**src/rtl/tl_arb2.sv**
```systemverilog
// tl_arb2 -- two-master TileLink-UL arbiter.
//
// Merges the A channels of masters m0 and m1 onto a single slave A channel
// through a one-entry output register. Multi-beat Put bursts lock the grant
// to their issuing master, and grants otherwise rotate round-robin. The
// D-channel responses are routed back combinationally using the master-index
// bit prepended to the slave-side source field.
//
// Ports:
//   clock, reset            sole clock (rising edge); async active-high reset
//   m{0,1}_a_*              master A channels (valid/ready + payload)
//   m{0,1}_d_*              master D channels (valid/ready + payload)
//   s_a_*                   slave A channel, source is {master, source}
//   s_d_*                   slave D channel, source[SRC_W] selects the master
module tl_arb2 #(
    parameter int SRC_W = 3,
    parameter int AW    = 32,
    parameter int DW    = 128
) (
    input  logic               clock,
    input  logic               reset,

    input  logic               m0_a_valid,
    output logic               m0_a_ready,
    input  logic [2:0]         m0_a_opcode,
    input  logic [2:0]         m0_a_param,
    input  logic [7:0]         m0_a_size,
    input  logic [SRC_W-1:0]   m0_a_source,
    input  logic [AW-1:0]      m0_a_address,
    input  logic [DW/8-1:0]    m0_a_mask,
    input  logic [DW-1:0]      m0_a_data,
    input  logic               m0_a_corrupt,

    input  logic               m1_a_valid,
    output logic               m1_a_ready,
    input  logic [2:0]         m1_a_opcode,
    input  logic [2:0]         m1_a_param,
    input  logic [7:0]         m1_a_size,
    input  logic [SRC_W-1:0]   m1_a_source,
    input  logic [AW-1:0]      m1_a_address,
    input  logic [DW/8-1:0]    m1_a_mask,
    input  logic [DW-1:0]      m1_a_data,
    input  logic               m1_a_corrupt,

    output logic               m0_d_valid,
    input  logic               m0_d_ready,
    output logic [2:0]         m0_d_opcode,
    output logic [1:0]         m0_d_param,
    output logic [7:0]         m0_d_size,
    output logic [SRC_W-1:0]   m0_d_source,
    output logic [2:0]         m0_d_sink,
    output logic               m0_d_denied,
    output logic [DW-1:0]      m0_d_data,
    output logic               m0_d_corrupt,

    output logic               m1_d_valid,
    input  logic               m1_d_ready,
    output logic [2:0]         m1_d_opcode,
    output logic [1:0]         m1_d_param,
    output logic [7:0]         m1_d_size,
    output logic [SRC_W-1:0]   m1_d_source,
    output logic [2:0]         m1_d_sink,
    output logic               m1_d_denied,
    output logic [DW-1:0]      m1_d_data,
    output logic               m1_d_corrupt,

    output logic               s_a_valid,
    input  logic               s_a_ready,
    output logic [2:0]         s_a_opcode,
    output logic [2:0]         s_a_param,
    output logic [7:0]         s_a_size,
    output logic [SRC_W:0]     s_a_source,
    output logic [AW-1:0]      s_a_address,
    output logic [DW/8-1:0]    s_a_mask,
    output logic [DW-1:0]      s_a_data,
    output logic               s_a_corrupt,

    input  logic               s_d_valid,
    output logic               s_d_ready,
    input  logic [2:0]         s_d_opcode,
    input  logic [1:0]         s_d_param,
    input  logic [7:0]         s_d_size,
    input  logic [SRC_W:0]     s_d_source,
    input  logic [2:0]         s_d_sink,
    input  logic               s_d_denied,
    input  logic [DW-1:0]      s_d_data,
    input  logic               s_d_corrupt
);

    // Arbitration state
    logic       q_valid;
    logic       prio;
    logic       lock;
    logic       owner;
    logic [3:0] beats_left;

    // Granted master's A payload
    logic               grant;
    logic               can_load;
    logic               xfer;
    logic               g_valid;
    logic [2:0]         g_opcode;
    logic [2:0]         g_param;
    logic [7:0]         g_size;
    logic [SRC_W-1:0]   g_source;
    logic [AW-1:0]      g_address;
    logic [DW/8-1:0]    g_mask;
    logic [DW-1:0]      g_data;
    logic               g_corrupt;
    logic [4:0]         beats;

    always_comb begin
        if (lock)
            grant = owner;
        else if (m0_a_valid != m1_a_valid)
            grant = m1_a_valid;
        else
            grant = prio;
    end

    assign can_load   = !q_valid || s_a_ready;
    assign m0_a_ready = can_load && !grant && !reset;
    assign m1_a_ready = can_load &&  grant && !reset;

    always_comb begin
        if (grant) begin
            g_valid   = m1_a_valid;
            g_opcode  = m1_a_opcode;
            g_param   = m1_a_param;
            g_size    = m1_a_size;
            g_source  = m1_a_source;
            g_address = m1_a_address;
            g_mask    = m1_a_mask;
            g_data    = m1_a_data;
            g_corrupt = m1_a_corrupt;
        end else begin
            g_valid   = m0_a_valid;
            g_opcode  = m0_a_opcode;
            g_param   = m0_a_param;
            g_size    = m0_a_size;
            g_source  = m0_a_source;
            g_address = m0_a_address;
            g_mask    = m0_a_mask;
            g_data    = m0_a_data;
            g_corrupt = m0_a_corrupt;
        end
    end

    assign xfer = g_valid && can_load && !reset;

    // Only Put messages larger than one 16-byte beat are multi-beat;
    // sizes above 256 bytes are not supported and fall to 1 beat.
    always_comb begin
        beats = 5'd1;
        if (g_opcode == 3'd0 || g_opcode == 3'd1) begin
            case (g_size)
                8'd5:    beats = 5'd2;
                8'd6:    beats = 5'd4;
                8'd7:    beats = 5'd8;
                8'd8:    beats = 5'd16;
                default: beats = 5'd1;
            endcase
        end
    end

    always_ff @(posedge clock or posedge reset) begin
        if (reset) begin
            q_valid     <= 1'b0;
            s_a_opcode  <= '0;
            s_a_param   <= '0;
            s_a_size    <= '0;
            s_a_source  <= '0;
            s_a_address <= '0;
            s_a_mask    <= '0;
            s_a_data    <= '0;
            s_a_corrupt <= 1'b0;
            prio        <= 1'b0;
            lock        <= 1'b0;
            owner       <= 1'b0;
            beats_left  <= '0;
        end else if (xfer) begin
            q_valid     <= 1'b1;
            s_a_opcode  <= g_opcode;
            s_a_param   <= g_param;
            s_a_size    <= g_size;
            s_a_source  <= {grant, g_source};
            s_a_address <= g_address;
            s_a_mask    <= g_mask;
            s_a_data    <= g_data;
            s_a_corrupt <= g_corrupt;
            if (lock) begin
                // Continuation beat of a locked burst; the last one releases
                // the lock and hands priority to the other master.
                beats_left <= beats_left - 4'd1;
                if (beats_left == 4'd1) begin
                    lock <= 1'b0;
                    prio <= ~owner;
                end
            end else if (beats > 5'd1) begin
                lock       <= 1'b1;
                owner      <= grant;
                beats_left <= 4'(beats - 5'd1);
            end else begin
                prio <= ~grant;
            end
        end else if (s_a_ready) begin
            q_valid <= 1'b0;
        end
    end

    assign s_a_valid = q_valid;

    // D routing: purely combinational, selected by the prepended master bit
    logic d_sel;
    assign d_sel      = s_d_source[SRC_W];
    assign m0_d_valid = s_d_valid && !d_sel;
    assign m1_d_valid = s_d_valid &&  d_sel;
    assign s_d_ready  = d_sel ? m1_d_ready : m0_d_ready;

    assign m0_d_opcode  = s_d_opcode;
    assign m0_d_param   = s_d_param;
    assign m0_d_size    = s_d_size;
    assign m0_d_source  = s_d_source[SRC_W-1:0];
    assign m0_d_sink    = s_d_sink;
    assign m0_d_denied  = s_d_denied;
    assign m0_d_data    = s_d_data;
    assign m0_d_corrupt = s_d_corrupt;

    assign m1_d_opcode  = s_d_opcode;
    assign m1_d_param   = s_d_param;
    assign m1_d_size    = s_d_size;
    assign m1_d_source  = s_d_source[SRC_W-1:0];
    assign m1_d_sink    = s_d_sink;
    assign m1_d_denied  = s_d_denied;
    assign m1_d_data    = s_d_data;
    assign m1_d_corrupt = s_d_corrupt;

endmodule

```
**config.mk**
```make
export PLATFORM = ihp-sg13g2
export DESIGN_NAME = tl_arb2
export DESIGN_NICKNAME = d
export VERILOG_FILES = /design/src/rtl/tl_arb2.sv
export SDC_FILE = /design/constraint.sdc
export NUM_CORES = 1
export LEC_CHECK = 0
export BUFFER_PORTS_ARGS = -buffer_cell sg13g2_buf_2
export CORE_AREA = 18 18 335 338
export CTS_CLUSTER_SIZE = 7
export DETAILED_ROUTE_END_ITERATION = 8
export DIE_AREA = 0 0 353 356
export SKIP_LAST_GASP = 1
export SLEW_MARGIN = 5
export SYNTH_ARGS = -nofsm -noshare
export SYNTH_HDL_FRONTEND = slang
export SYNTH_SLANG_ARGS = --single-unit
```
**constraint.sdc**
```tcl
create_clock -name clock -period 10.6 [get_ports clock]
set_input_delay 1.06 -clock clock [delete_from_list [all_inputs] [get_ports clock]]
set_output_delay 1.06 -clock clock [all_outputs]
set_load 0.05 [all_outputs]
```
# Yosys cells after proc, flatten, opt, wreduce, memory -nomap -nowiden
# Index checks and enable logic that the tools add are counted.
# word_totals
wordCells,72
out_inout_bits,499
regBits,203
inputBits,546
# op_classes
bitwise_logic,3
eq_ne,9
mux,24
reduce_logical,20
add_sub_neg,2
n_lt_le_gt_ge,1
# op_table
cell,n
$mux W128,1
$mux W32,1
$eq A8 B3 Y1 const B,3
$pmux W5 S4,1
$mux W16,1
$mux W1,13
$mux W3,3
$eq A8 B4 Y1 const B,1
$logic_and A1 B1 Y1,8
$mux W4,2
$mux W8,1
$sub A4 B1 Y4 const B,2
$reduce_and A3 Y1,2
$gt A5 B1 Y1 const B,1
$mux W5,1
$eq A4 B1 Y1 const B,1
$logic_not A1 Y1,4
$reduce_bool A2 Y1,2
$eq A3 B1 Y1 const B,1
$logic_not A3 Y1,1
$not A1 Y1,3
$logic_or A1 B1 Y1,2
$ne A2 B1 Y1 const B,1
$ne A2 B2 Y1 const B,1
2 further kinds,2

# Longest topological paths before layout
# Gate-level depths: netlist of the first run.
# logic_depth
depth_word,10
mapped_depth,9
ltp_nobuf,6

# Least setup slack after synthesis of the first run
# No wires, ideal clock.
# synth_timing
path_kind,input to output
startpoint,in reset
endpoint,out m0_a_ready
cell_stages,3
t_required_ns,9.540
t_arrival_ns,4.909
path_slack_ns,4.631
path_buffers,0
cell_sequence,inv_1 nand2_1 nor2_1
# synth_between
elab_chain_cells,2
# synth_rtl
item,line_no,text
from (decl),21,"input logic reset,"
$logic_not A1 Y1 (no source line),n/a,
$logic_and A1 B1 Y1,122,assign m0_a_ready = can_load && !grant && !reset;
to (decl),24,"output logic m0_a_ready,"
# No other way between the ends.

# Worst setup path after layout of the first run
# layout_timing
startpoint,in s_a_ready
endpoint,reg s_a_data[50]
# layout_between
elab_chain_cells,3
# layout_rtl
item,line_no,text
from (decl),68,"input logic s_a_ready,"
$logic_or A1 B1 Y1,121,assign can_load = !q_valid || s_a_ready;
$logic_and A1 B1 Y1 (2 in series),149,assign xfer = g_valid && can_load && !reset;
to (signal assigned),189,s_a_data <= g_data;
to (decl),75,"output logic [DW-1:0] s_a_data,"
# No other way between the ends.
# A chain may end at the register's enable or synchronous reset.

==> out/metrics.csv, run 1 <==
stage;metric;value;unit
run_status;status;finished, final reports clean;
die;initial_utilization;21.20;%
pwr;power.clock.fraction;27.9;%
routing;route.detailed.vias_per_inst;6.259;
critical_path;critical_path.endpoint_type;register;
routing;remaining_number_of_nets_flagged_by_the_antenna_check_after_routing;0;
pwr;power.density_cell_area;114.0;nW/um^2
die;die_height;356;um
final_layout;n_fill_cell;6722;
critical_path;arrival;3.71;ns
critical_path;cp_top_family;buffers and inverters;
routing;drc_errors;0;
synth;synth-warning-count;1;
critical_path;worstPathRequired;10.74;ns
routing;first_pass_iters;4;
clocking;tritoncts;done;
placement;place.detailed.hpwl;68260;um
final_layout;multi_input_comb_area;7951;sq um
timing;report.final.setup_viol;0;
pwr;net-switching-power;0.8371;mW
timing;final.setup.tns;0;ns
pwr;switching_share;28.27;%
timing;slew_viol_final;0;
timing;period_share;33.64;%
hold_path;path_class_of_the_lowest_slack_min_delay_path;register to register;
final_layout;finish.utilization;25.86;%
clocking;clk-insertion-delay-late;0.27;ns
timing;min_period;3.566;ns
clocking;cts_max_level;3;
timing;max_freq;280.4;MHz
clocking;clkTransAtPathRegs;0.02;ns
pwr;cell_internal_pwr;2.119;mW
synth;postSynthNetCount;1584;
synth;post_synth.cell_area_avg;20.52;sq um
critical_path;critical_path_peak_fanout;8;
timing;timing_worst_slew_pin_value;0.3321;ns
synth;ys_seq_elements;203;
clocking;cts_post_setup_buffers_inserted;0;
global_route;antenna_found_initial;0;
global_route;total_overflow_reported_by_the_global_router;0;
critical_path;critical-path-max-stage-delay;0.26;ns
critical_path;critical_path.slowest_cell;and3_1;
die;num_rows;84;
synth;seq_total_area_yosys;46.70;%
final_layout;areaGrowthSynthToFinish;21.95;%
timing;drv_fanout;0;
global_route;grt_usage;7.862;%
synth;synth_top_flop_cell;dfrbpq_1;
job;max-cap-violations;0;
final_layout;layout-drive-gt1-share;44.90;%
synth;cell_area_after_synthesis;21300;sq um
clocking;cts_repair_resize_count;0;
critical_path;timing.critical_path.buf_inv;9;
clocking;clock_tree_root_buffer_cell;buf_16;
die;ios;1045;
clocking;cts.sinks;203;
timing;hold_viol;0;
routing;drt-total-wl;78300;um
global_route;grt_pass1_wl;103300;um
timing;rsz0062_at_grt;no;
routing;route.vias.total;8963;
die;floorplan.die_area;125700;sq um
final_layout;antennaDiodeCount;0;
critical_path;timing_worst_setup_path_type;primary input to register;
placement;portBuffers;597;
pwr;power_frac_comb;26.7;%
global_route;via_count_of_the_first_global_routing_pass;9986;
placement;place.gp.congestion;0.8293;
die;die_width;353;um
pwr;peakVddDrop;980.9;uV
routing;wl_per_cell;54.68;um
synth;synth.lib_cells_used.distinct;28;
synth;synth_cells;1038;
clocking;cts_max_path_buffers;3;
routing;drt-initial-drc-count;324;
timing;timing.clock.skew;0.008501;ns
critical_path;timing.critical_path.mode_cell;buf_1;
critical_path;timing.critical_path.from_type;primary input;
clocking;numCtsBuffers;38;
pwr;pwr-share-seq;45.3;%
die;core;100400;sq um
global_route;grt_max_degree;9;
die;n_taps;0;
final_layout;finalNetCount;1977;
pwr;leakagePower;4857;nW
critical_path;cp_cell_sequence;buf_2 > nand2b_1 > and2_1 > and3_1 > buf_1 > buf_1 > buf_1 > buf_1 > buf_1 > buf_1 > buf_1 > buf_1 > mux2_1;
clocking;cts.hold.buffers_added;0;
timing;slew_headroom;86.76;%
final_layout;regArea;9945;sq um
==> sequential cells by signal, summed over array words and instances, names as in the netlist <==
name and flops:
s_a_source 4, s_a_mask 16, owner 1, s_a_data 128, beats_left 4, s_a_param 3
s_a_address 32, lock 1, s_a_corrupt 1, prio 1, s_a_valid 1, s_a_opcode 3
s_a_size 8
==> synth_stat cells (4+ instances only) <==
library cell	n	share of area [%]
buf_2	8	0.34
and2_1	5	0.21
nand2b_1	5	0.21
buf_4	9	0.61
mux2_1	393	33
inv_1	6	0.15
buf_16	12	2.6
a21o_1	4	0.24
dfrbpq_1	203	47
a22oi_1	8	0.41
nand2_1	13	0.44
buf_1	300	10
or2_1	4	0.17
buf_8	18	2.0
a21oi_1	4	0.17
nor2_1	10	0.34
o21ai_1	16	0.68
==> cell usage in the layout (no fill, tap or decap) <==
| master | instances |
|---|---|
| inv_1 | 6 |
| a21oi_2 | 2 |
| nand2_1 | 13 |
| buf_2 | 597 |
| dfrbpq_1 | 203 |
| a21oi_1 | 4 |
| nand3_1 | 3 |
| and3_1 | 1 |
| nor4_1 | 3 |
| o21ai_1 | 16 |
| nor2_1 | 10 |
| a22oi_1 | 8 |
| inv_4 | 1 |
| nand3b_1 | 2 |
| and2_1 | 5 |
| mux2_2 | 1 |
| nor3_1 | 2 |
| inv_2 | 1 |
| buf_1 | 103 |
| buf_16 | 41 |
| nor2b_1 | 3 |
| mux2_1 | 393 |
| a21o_1 | 4 |
| nand2b_1 | 5 |
| or2_1 | 4 |
| or4_1 | 1 |
==> path summary, 6_finish.rpt <==
| path | from | end | slack, ns | cells past startpoint |
|---|---|---|---|---|
| worst max-delay path | s_a_ready | s_a_data[50] | 7.03 | 13 |
| worst min-delay path | s_a_size[3] | s_a_size[3] | 0.29 | 2 |
| worst max register to register | s_a_valid | s_a_data[50] | 7.70 | 12 |
| worst min register to register | s_a_size[3] | s_a_size[3] | 0.29 | 2 |
| max in group asynchronous | reset | s_a_address[22] | 7.89 | 9 |
| min in group asynchronous | reset | s_a_data[52] | 1.34 | 3 |
==> cell type report <==
class	instances	share of cell area [%]
Clock buffer	41	7.161
Inverter	8	0.1956
Multi-Input combinational cell	480	30.62
Sequential cell	203	38.29
Timing Repair Buffer	700	23.73
==> per-layer routing <==
metal,up-vias,wire (um),GRT usage (%)
Metal3,273,43250,15.35
Metal4,18,4837,1.837
Metal2,4443,30190,14.22
Metal1,4229,-,-
Metal5,-,19,0
==> metrics by stage <==
stage               area (sq um)  hold WS (ns)  instances  power (mW)  setup slack, ns
floorplan                  21300        0.3053       1038       1.991            4.631
global placement           24110        0.2803       1391       2.141            6.824
detailed placement         24110        0.2753       1391       2.145            6.666
CTS                        25970        0.2910       1432       2.979            7.007
global route               25970        0.3013       1432       3.059            6.795
finish                     25970        0.2866       1432       2.961            7.034
==> cells by family after synthesis <==
logic type,count (synthesis),share of synthesized area (%)
AO/OA/AOI/OAI,34,1.634
multiplexers,394,33.58
AND/OR/NAND/NOR,52,2.122
buffers and inverters,355,15.97
flip-flops,203,46.70
==> tightest hold or removal path, stage by stage (launching register included) <==
cell and delay, ns:
dfrbpq_1 0.17, nand2_1 0.03, o21ai_1 0.04
==> power groups by stage <==
| stage | clock network (mW) | registers (mW) | logic, mW |
|---|---|---|---|
| after global routing | 0.868 | 1.36 | 0.833 |
| after CTS | 0.835 | 1.34 | 0.802 |
| after global placement | 0 | 1.35 | 0.795 |
| after floorplan | 0 | 1.64 | 0.354 |
| final | 0.827 | 1.34 | 0.792 |
| after detailed placement | 0 | 1.35 | 0.797 |
Power figures use the tool's default switching activity.
==> run 2: changes to the inputs <==
--- a/config.mk
+++ b/config.mk
@@ -6,10 +6,10 @@
 export NUM_CORES = 1
 export LEC_CHECK = 0
 export BUFFER_PORTS_ARGS = -buffer_cell sg13g2_buf_2
-export CORE_AREA = 18 18 335 338
+export CORE_AREA = 18 18 338 341
 export CTS_CLUSTER_SIZE = 7
 export DETAILED_ROUTE_END_ITERATION = 8
-export DIE_AREA = 0 0 353 356
+export DIE_AREA = 0 0 356 359
 export SKIP_LAST_GASP = 1
 export SLEW_MARGIN = 5
 export SYNTH_ARGS = -nofsm -noshare
==> constraint.sdc (replaced) <==
create_clock -name clock -period 3.1 [get_ports clock]
set_input_delay 0.31 -clock clock [delete_from_list [all_inputs] [get_ports clock]]
set_output_delay 0.31 -clock clock [all_outputs]
set_load 0.05 [all_outputs]
==> out/metrics.csv, run 2 (synthesis gave the netlist of run 1 again) <==
stage;metric;value;unit
routing;route.vias.total;8791;
final_layout;largest_reg_flops;128;
routing;first_pass_iters;6;
clocking;numCtsBuffers;38;
clocking;tritoncts;done;
hold_path;worstHoldPathCells;3;
clocking;clkTransAtPathRegs;0.02;ns
die;initial_utilization;20.73;%
pwr;power.total;10.11;mW
die;num_rows;85;
run_status;status;finished, final reports clean;
timing;timing_worst_slew_pin_value;0.4204;ns
critical_path;worst_setup_path_startpoint;lock;
clocking;clock_tree_root_buffer_cell;buf_16;
critical_path;critical_path.slowest_cell;dfrbpq_1;
global_route;total_overflow_reported_by_the_global_router;0;
timing;drv_fanout;0;
global_route;grt_max_degree;9;
clocking;cts_repair_resize_count;0;
clocking;cts_max_path_buffers;3;
routing;drt-total-wl;69490;um
timing;rsz0062_at_grt;no;
routing;remaining_number_of_nets_flagged_by_the_antenna_check_after_routing;0;
critical_path;critical_path_peak_fanout;8;
final_layout;finalNetCount;1978;
die;floorplan.die_area;127800;sq um
hold_path;holdCritStartpoint;m1_a_valid;
final_layout;register_with_the_most_flip_flops;s_a_data;
timing;timing.clock.skew;0.01421;ns
timing;report.final.setup_viol;0;
timing;max_freq;517.9;MHz
pwr;power.density_cell_area;388.3;nW/um^2
die;die_width;356;um
critical_path;arrival;2.08;ns
placement;place.detailed.hpwl;59570;um
timing;period_share;62.29;%
critical_path;cp_cell_sequence;and2_1 > a21o_1 > buf_8 > buf_2 > buf_2 > buf_1 > buf_1 > mux2_1 > mux2_1;
timing;slew_headroom;83.23;%
final_layout;most_common_library_cell_in_the_layout_ignoring_fill_and_taps;buf_2;
pwr;leakagePower;5003;nW
critical_path;critical-path-max-stage-delay;0.25;ns
clocking;clk-insertion-delay-late;0.27;ns
job;max-cap-violations;0;
critical_path;critical_path.endpoint_type;register;
routing;wl_per_cell;48.49;um
critical_path;r2r_cells;9;
global_route;grt_usage;6.718;%
final_layout;antennaDiodeCount;0;
routing;drt-initial-drc-count;324;
critical_path;timing.critical_path.buf_inv;5;
timing;hold_viol;0;
timing;final.setup.tns;0;ns
final_layout;largest_registers;s_a_data: 128 flops, s_a_address: 32 flops, s_a_mask: 16 flops;
critical_path;timing.critical_path.from_type;register;
die;die_height;359;um
routing;route.detailed.vias_per_inst;6.135;
routing;drc_errors;0;
critical_path;crit_cells;9;
critical_path;cp_top_family;buffers and inverters;
pwr;peakVddDrop;4981;uV
global_route;antenna_found_initial;0;
placement;portBuffers;597;
final_layout;layout-drive-gt1-share;45.78;%
timing;min_period;1.931;ns
placement;place.gp.congestion;0.6869;
final_layout;n_fill_cell;6877;
clocking;cts_max_level;3;
clocking;cts.hold.buffers_added;0;
clocking;cts.sinks;203;
timing;slew_viol_final;0;
hold_path;path_class_of_the_lowest_slack_min_delay_path;primary input to register;
global_route;via_count_of_the_first_global_routing_pass;9855;
final_layout;most-common-layout-cells;buf_2 (607), mux2_1 (393), dfrbpq_1 (203), buf_1 (92), buf_16 (41);
final_layout;areaGrowthSynthToFinish;22.23;%
die;core;102700;sq um
critical_path;worstPathRequired;3.25;ns
clocking;cts_post_setup_buffers_inserted;0;
die;n_taps;0;
global_route;grt_pass1_wl;92680;um
die;ios;1045;
critical_path;timing_worst_setup_path_type;register to register;
critical_path;rr_startpoint;lock;
-- run 2: area by class of cell --
type | instances | area [sq um] | area share [%]
clock buffers | 41 | 1860 | 7.145
inverters | 8 | 52.62 | 0.2021
multi-input cells | 480 | 7951 | 30.55
flip-flops and latches | 203 | 9945 | 38.21
repair buffers | 701 | 6222 | 23.90
-- run 2: worst min-delay path: cells and delay by family --
family	cells	cell delay, ns
AOI/OAI and AO/OA	2	0.12
buffers and inverters	1	0.07
-- run 2: path summary, 6_finish.rpt --
kind / end / slack, ns
max: s_a_data[105] / 1.17
min: s_a_source[3] / 0.29
max reg2reg: s_a_data[105] / 1.17
min reg2reg: s_a_size[3] / 0.29
max in group asynchronous: s_a_data[9] / 1.51
min in group asynchronous: s_a_data[98] / 0.45
-- run 2: per-layer routing --
| layer | vias to the layer above | wire length, um | track usage, % |
|---|---|---|---|
| Metal1 | 4242 | - | - |
| Metal2 | 4323 | 28930 | 13.06 |
| Metal3 | 218 | 38470 | 13.04 |
| Metal4 | 8 | 2074 | 0.7614 |
| Metal5 | - | 13 | 0 |
-- run 2: power breakdown --
group	switching [mW]	internal (mW)
Sequential	0.257	4.34
Combinational	1.69	0.993
Clock	0.903	1.92
Total	2.85	7.25
-- run 2: stage by stage --
stage | hold WS [ns] | setup WS, ns | area [sq um] | util, % | instances
after floorplan | 0.3053 | 0.2807 | 21300 | - | 1038
after global placement | 0.2832 | 0.9475 | 24170 | 23.53 | 1392
after detailed placement | 0.2867 | 0.9468 | 24170 | 23.53 | 1392
after CTS | 0.2436 | 1.141 | 26030 | 25.34 | 1433
after global routing | 0.2692 | 0.9835 | 26030 | 25.34 | 1433
final | 0.2867 | 1.169 | 26030 | 25.34 | 1433
==> run 3: changes to the inputs <==
--- a/config.mk
+++ b/config.mk
@@ -5,11 +5,12 @@
 export SDC_FILE = /design/constraint.sdc
 export NUM_CORES = 1
 export LEC_CHECK = 0
+export ABC_AREA = 1
 export BUFFER_PORTS_ARGS = -buffer_cell sg13g2_buf_2
-export CORE_AREA = 18 18 338 341
+export CORE_AREA = 18 18 341 344
 export CTS_CLUSTER_SIZE = 7
 export DETAILED_ROUTE_END_ITERATION = 8
-export DIE_AREA = 0 0 356 359
+export DIE_AREA = 0 0 359 362
 export SKIP_LAST_GASP = 1
 export SLEW_MARGIN = 5
 export SYNTH_ARGS = -nofsm -noshare
==> constraint.sdc (replaced) <==
create_clock -name clock -period 1.65 [get_ports clock]
set_input_delay 0.165 -clock clock [delete_from_list [all_inputs] [get_ports clock]]
set_output_delay 0.165 -clock clock [all_outputs]
set_load 0.05 [all_outputs]
==> out/metrics.csv, run 3 <==
stage;metric;value;unit
pwr;peakVddDrop;19560;uV
pwr;switching_share;36.37;%
synth;synth-warning-count;1;
timing;min_period;1.588;ns
pwr;cell_internal_pwr;16.14;mW
critical_path;cp_top_family;buffers and inverters;
run_status;status;finished, final reports clean;
critical_path;timing.critical_path.buf_inv;7;
critical_path;worstPathRequired;1.79;ns
synth;multiplexer_share_of_the_synthesized_area;0.1765;%
timing;slew_headroom;88.36;%
synth;synth_largest_area_cell;dfrbpq_1;
critical_path;critical_path.slowest_cell;dlygate4sd3_1;
routing;drt-initial-drc-count;456;
synth;cell_area_after_synthesis;20560;sq um
die;initial_utilization;19.60;%
synth;ys_seq_elements;203;
synth;seq_total_area_yosys;48.38;%
pwr;leakagePower;5069;nW
critical_path;arrival;1.73;ns
routing;route.detailed.vias_per_inst;5.559;
timing;report.final.setup_viol;0;
synth;synth_top_flop_cell;dfrbpq_1;
timing;slew_viol_final;0;
die;ios;1045;
hold_path;path_class_of_the_lowest_slack_min_delay_path;primary input to register;
die;die_width;359;um
global_route;via_count_of_the_first_global_routing_pass;11490;
routing;drt-total-wl;64320;um
placement;placement.setup.worst_slack;0.001375;ns
clocking;cts.sinks;203;
global_route;total_overflow_reported_by_the_global_router;0;
die;n_taps;0;
die;num_rows;86;
routing;route.vias.total;10700;
clocking;clk-insertion-delay-late;0.26;ns
pwr;pwr-share-seq;41.1;%
critical_path;timing_worst_setup_path_type;primary input to register;
timing;timing_worst_slew_pin_value;0.2919;ns
synth;postSynthNetCount;2020;
clocking;numCtsBuffers;38;
synth;synth.lib_cells_used.distinct;23;
routing;first_pass_iters;4;
final_layout;most-common-layout-cells;buf_2 (629), nor2_1 (205), dfrbpq_1 (203), a21oi_1 (196), o21ai_1 (191);
synth;post_synth.cell_area_avg;13.95;sq um
final_layout;areaGrowthSynthToFinish;29.44;%
pwr;power_frac_comb;38.2;%
synth;synth_top_cells_by_count;buf_1 (338), nor2_1 (206), dfrbpq_1 (203);
job;max-cap-violations;0;
global_route;grt_max_degree;9;
die;die_height;362;um
final_layout;largest_registers;s_a_data: 128 flops, s_a_address: 32 flops, s_a_mask: 16 flops;
final_layout;largest_reg_flops;128;
die;core;104900;sq um
critical_path;cp_cell_sequence;dlygate4sd3_1 > buf_2 > o21ai_1 > nor2_2 > nand2_1 > nand2_1 > buf_8 > buf_8 > buf_2 > buf_1 > buf_1 > nor2_1 > a21oi_1;
critical_path;critical-path-max-stage-delay;0.38;ns
pwr;power.clock.fraction;20.7;%
routing;wl_per_cell;33.43;um
timing;period_share;96.25;%
critical_path;critical_path.endpoint_type;register;
clocking;clkTransAtPathRegs;0.02;ns
final_layout;register_with_the_most_flip_flops;s_a_data;
synth;synth-compound-area-share;17.15;%
critical_path;worst_setup_path_startpoint;s_a_ready;
routing;remaining_number_of_nets_flagged_by_the_antenna_check_after_routing;0;
clocking;cts_max_path_buffers;3;
final_layout;finalNetCount;2469;
timing;hold_viol;0;
synth;yosys-top-cells-area;dfrbpq_1 (48%), buf_1 (12%), a21oi_1 (8.7%);
global_route;antenna_found_initial;0;
clocking;clock_tree_root_buffer_cell;buf_16;
timing;drv_fanout;0;
pwr;net-switching-power;9.226;mW
timing;timing.clock.skew;0.005321;ns
die;floorplan.die_area;130000;sq um
synth;synth.most_common_cell;buf_1;
synth;synthDominantCellAreaShare;48.38;%
placement;place.detailed.hpwl;54440;um
synth;synth_cells;1474;
critical_path;critical_path_peak_fanout;8;
final_layout;layout-drive-gt1-share;37.32;%
final_layout;antennaDiodeCount;0;
timing;rsz0062_at_grt;no;
timing;postLayoutSetupSlackWorst;0.06191;ns
global_route;grt_pass1_wl;87670;um
critical_path;timing.critical_path.from_type;primary input;
placement;place.gp.congestion;0.5956;
placement;portBuffers;597;
timing;final.setup.tns;0;ns
timing;finalHoldWorstSlack;0.1287;ns
timing;max_freq;629.7;MHz
clocking;tritoncts;done;
synth;synth-xor-area-share;0.07062;%
final_layout;most_common_library_cell_in_the_layout_ignoring_fill_and_taps;buf_2;
synth;synth_comb_area_leader;simple AND/OR/NAND/NOR gates;
clocking;cts_max_level;3;
synth;synth_simple_gate_area_share;18.96;%
global_route;grt_usage;6.064;%
pwr;power.density_cell_area;953.5;nW/um^2
critical_path;rr_startpoint;lock;
routing;drc_errors;0;
hold_path;holdCritStartpoint;m1_a_valid;
-- run 3: cell types whose count changed in the layout (fill, tap and decap cells not counted), moves of 22 or more --
cell	previous run	this run
nor2_1	10	205
a21oi_1	4	196
mux2_1	393	2
o21ai_1	16	191
nand2b_1	5	186
buf_2	607	629
buf_1	92	149
-- run 3: cells by family after synthesis --
family / count (synthesis)
XOR/XNOR: 1
buffers and inverters: 411
AND/OR/NAND/NOR: 469
flip-flops: 203
multiplexers: 2
AO/OA/AOI/OAI: 388
-- run 3: routing by layer --
layer,vias to the layer above,wire length (um),share of wire (%),global-route usage (%)
Metal5,-,1197,1.9,0.4257
Metal4,26,1755,2.7,0.5073
Metal3,210,36800,57,12.45
Metal1,5568,-,-,-
Metal2,4892,24570,38,10.60
-- run 3: tightest hold or removal path, cell delays in order --
cell and delay (ns):
buf_2 0.08, nand2_1 0.06, o21ai_1 0.05
-- run 3: path summary, 6_finish.rpt --
check                            endpoint  slack [ns]  depth (start not counted)
hold reg to reg                      prio        0.29                          2
max in group asynchronous     s_a_data[2]        0.56                          6
setup reg to reg           s_a_address[1]        0.18                         14
setup / recovery           s_a_address[1]        0.06                         13
hold / removal              s_a_source[3]        0.13                          3
min in group asynchronous    s_a_data[58]        0.15                          2
-- run 3: layout make-up --
| type | instances | area (sq um) |
|---|---|---|
| Inverter | 24 | 152.4 |
| Multi-Input combinational cell | 860 | 7481 |
| Timing Repair Buffer | 796 | 7169 |
| Clock buffer | 41 | 1860 |
| Sequential cell | 203 | 9945 |
| Fill cell | 7203 | 78250 |
-- run 3: metrics by stage --
stage | instance area, sq um | utilization, % | instances | total power [mW]
final | 26610 | 25.37 | 1924 | 25.37
after global routing | 26610 | 25.37 | 1924 | 26.53
after CTS | 26580 | 25.35 | 1922 | 25.53
after detailed placement | 24720 | 23.57 | 1881 | 20.18
after global placement | 24700 | 23.56 | 1879 | 20.13
after floorplan | 20570 | - | 1474 | 17.33
-- run 3: power groups by stage --
stage	Sequential (mW)	Clock, mW	Combinational [mW]
floorplan	13.9	0	3.40
global placement	10.4	0	9.70
detailed placement	10.5	0	9.72
CTS	10.4	5.35	9.73
global route	10.6	5.54	10.4
finish	10.4	5.26	9.68
-- run 3: timing repair --
action,CTS,global route
setup endpoints to repair,0,24
setup buffers,0,1
gates resized for setup,0,2
endpoints found under the hold margin,0,1
hold buffers,0,1
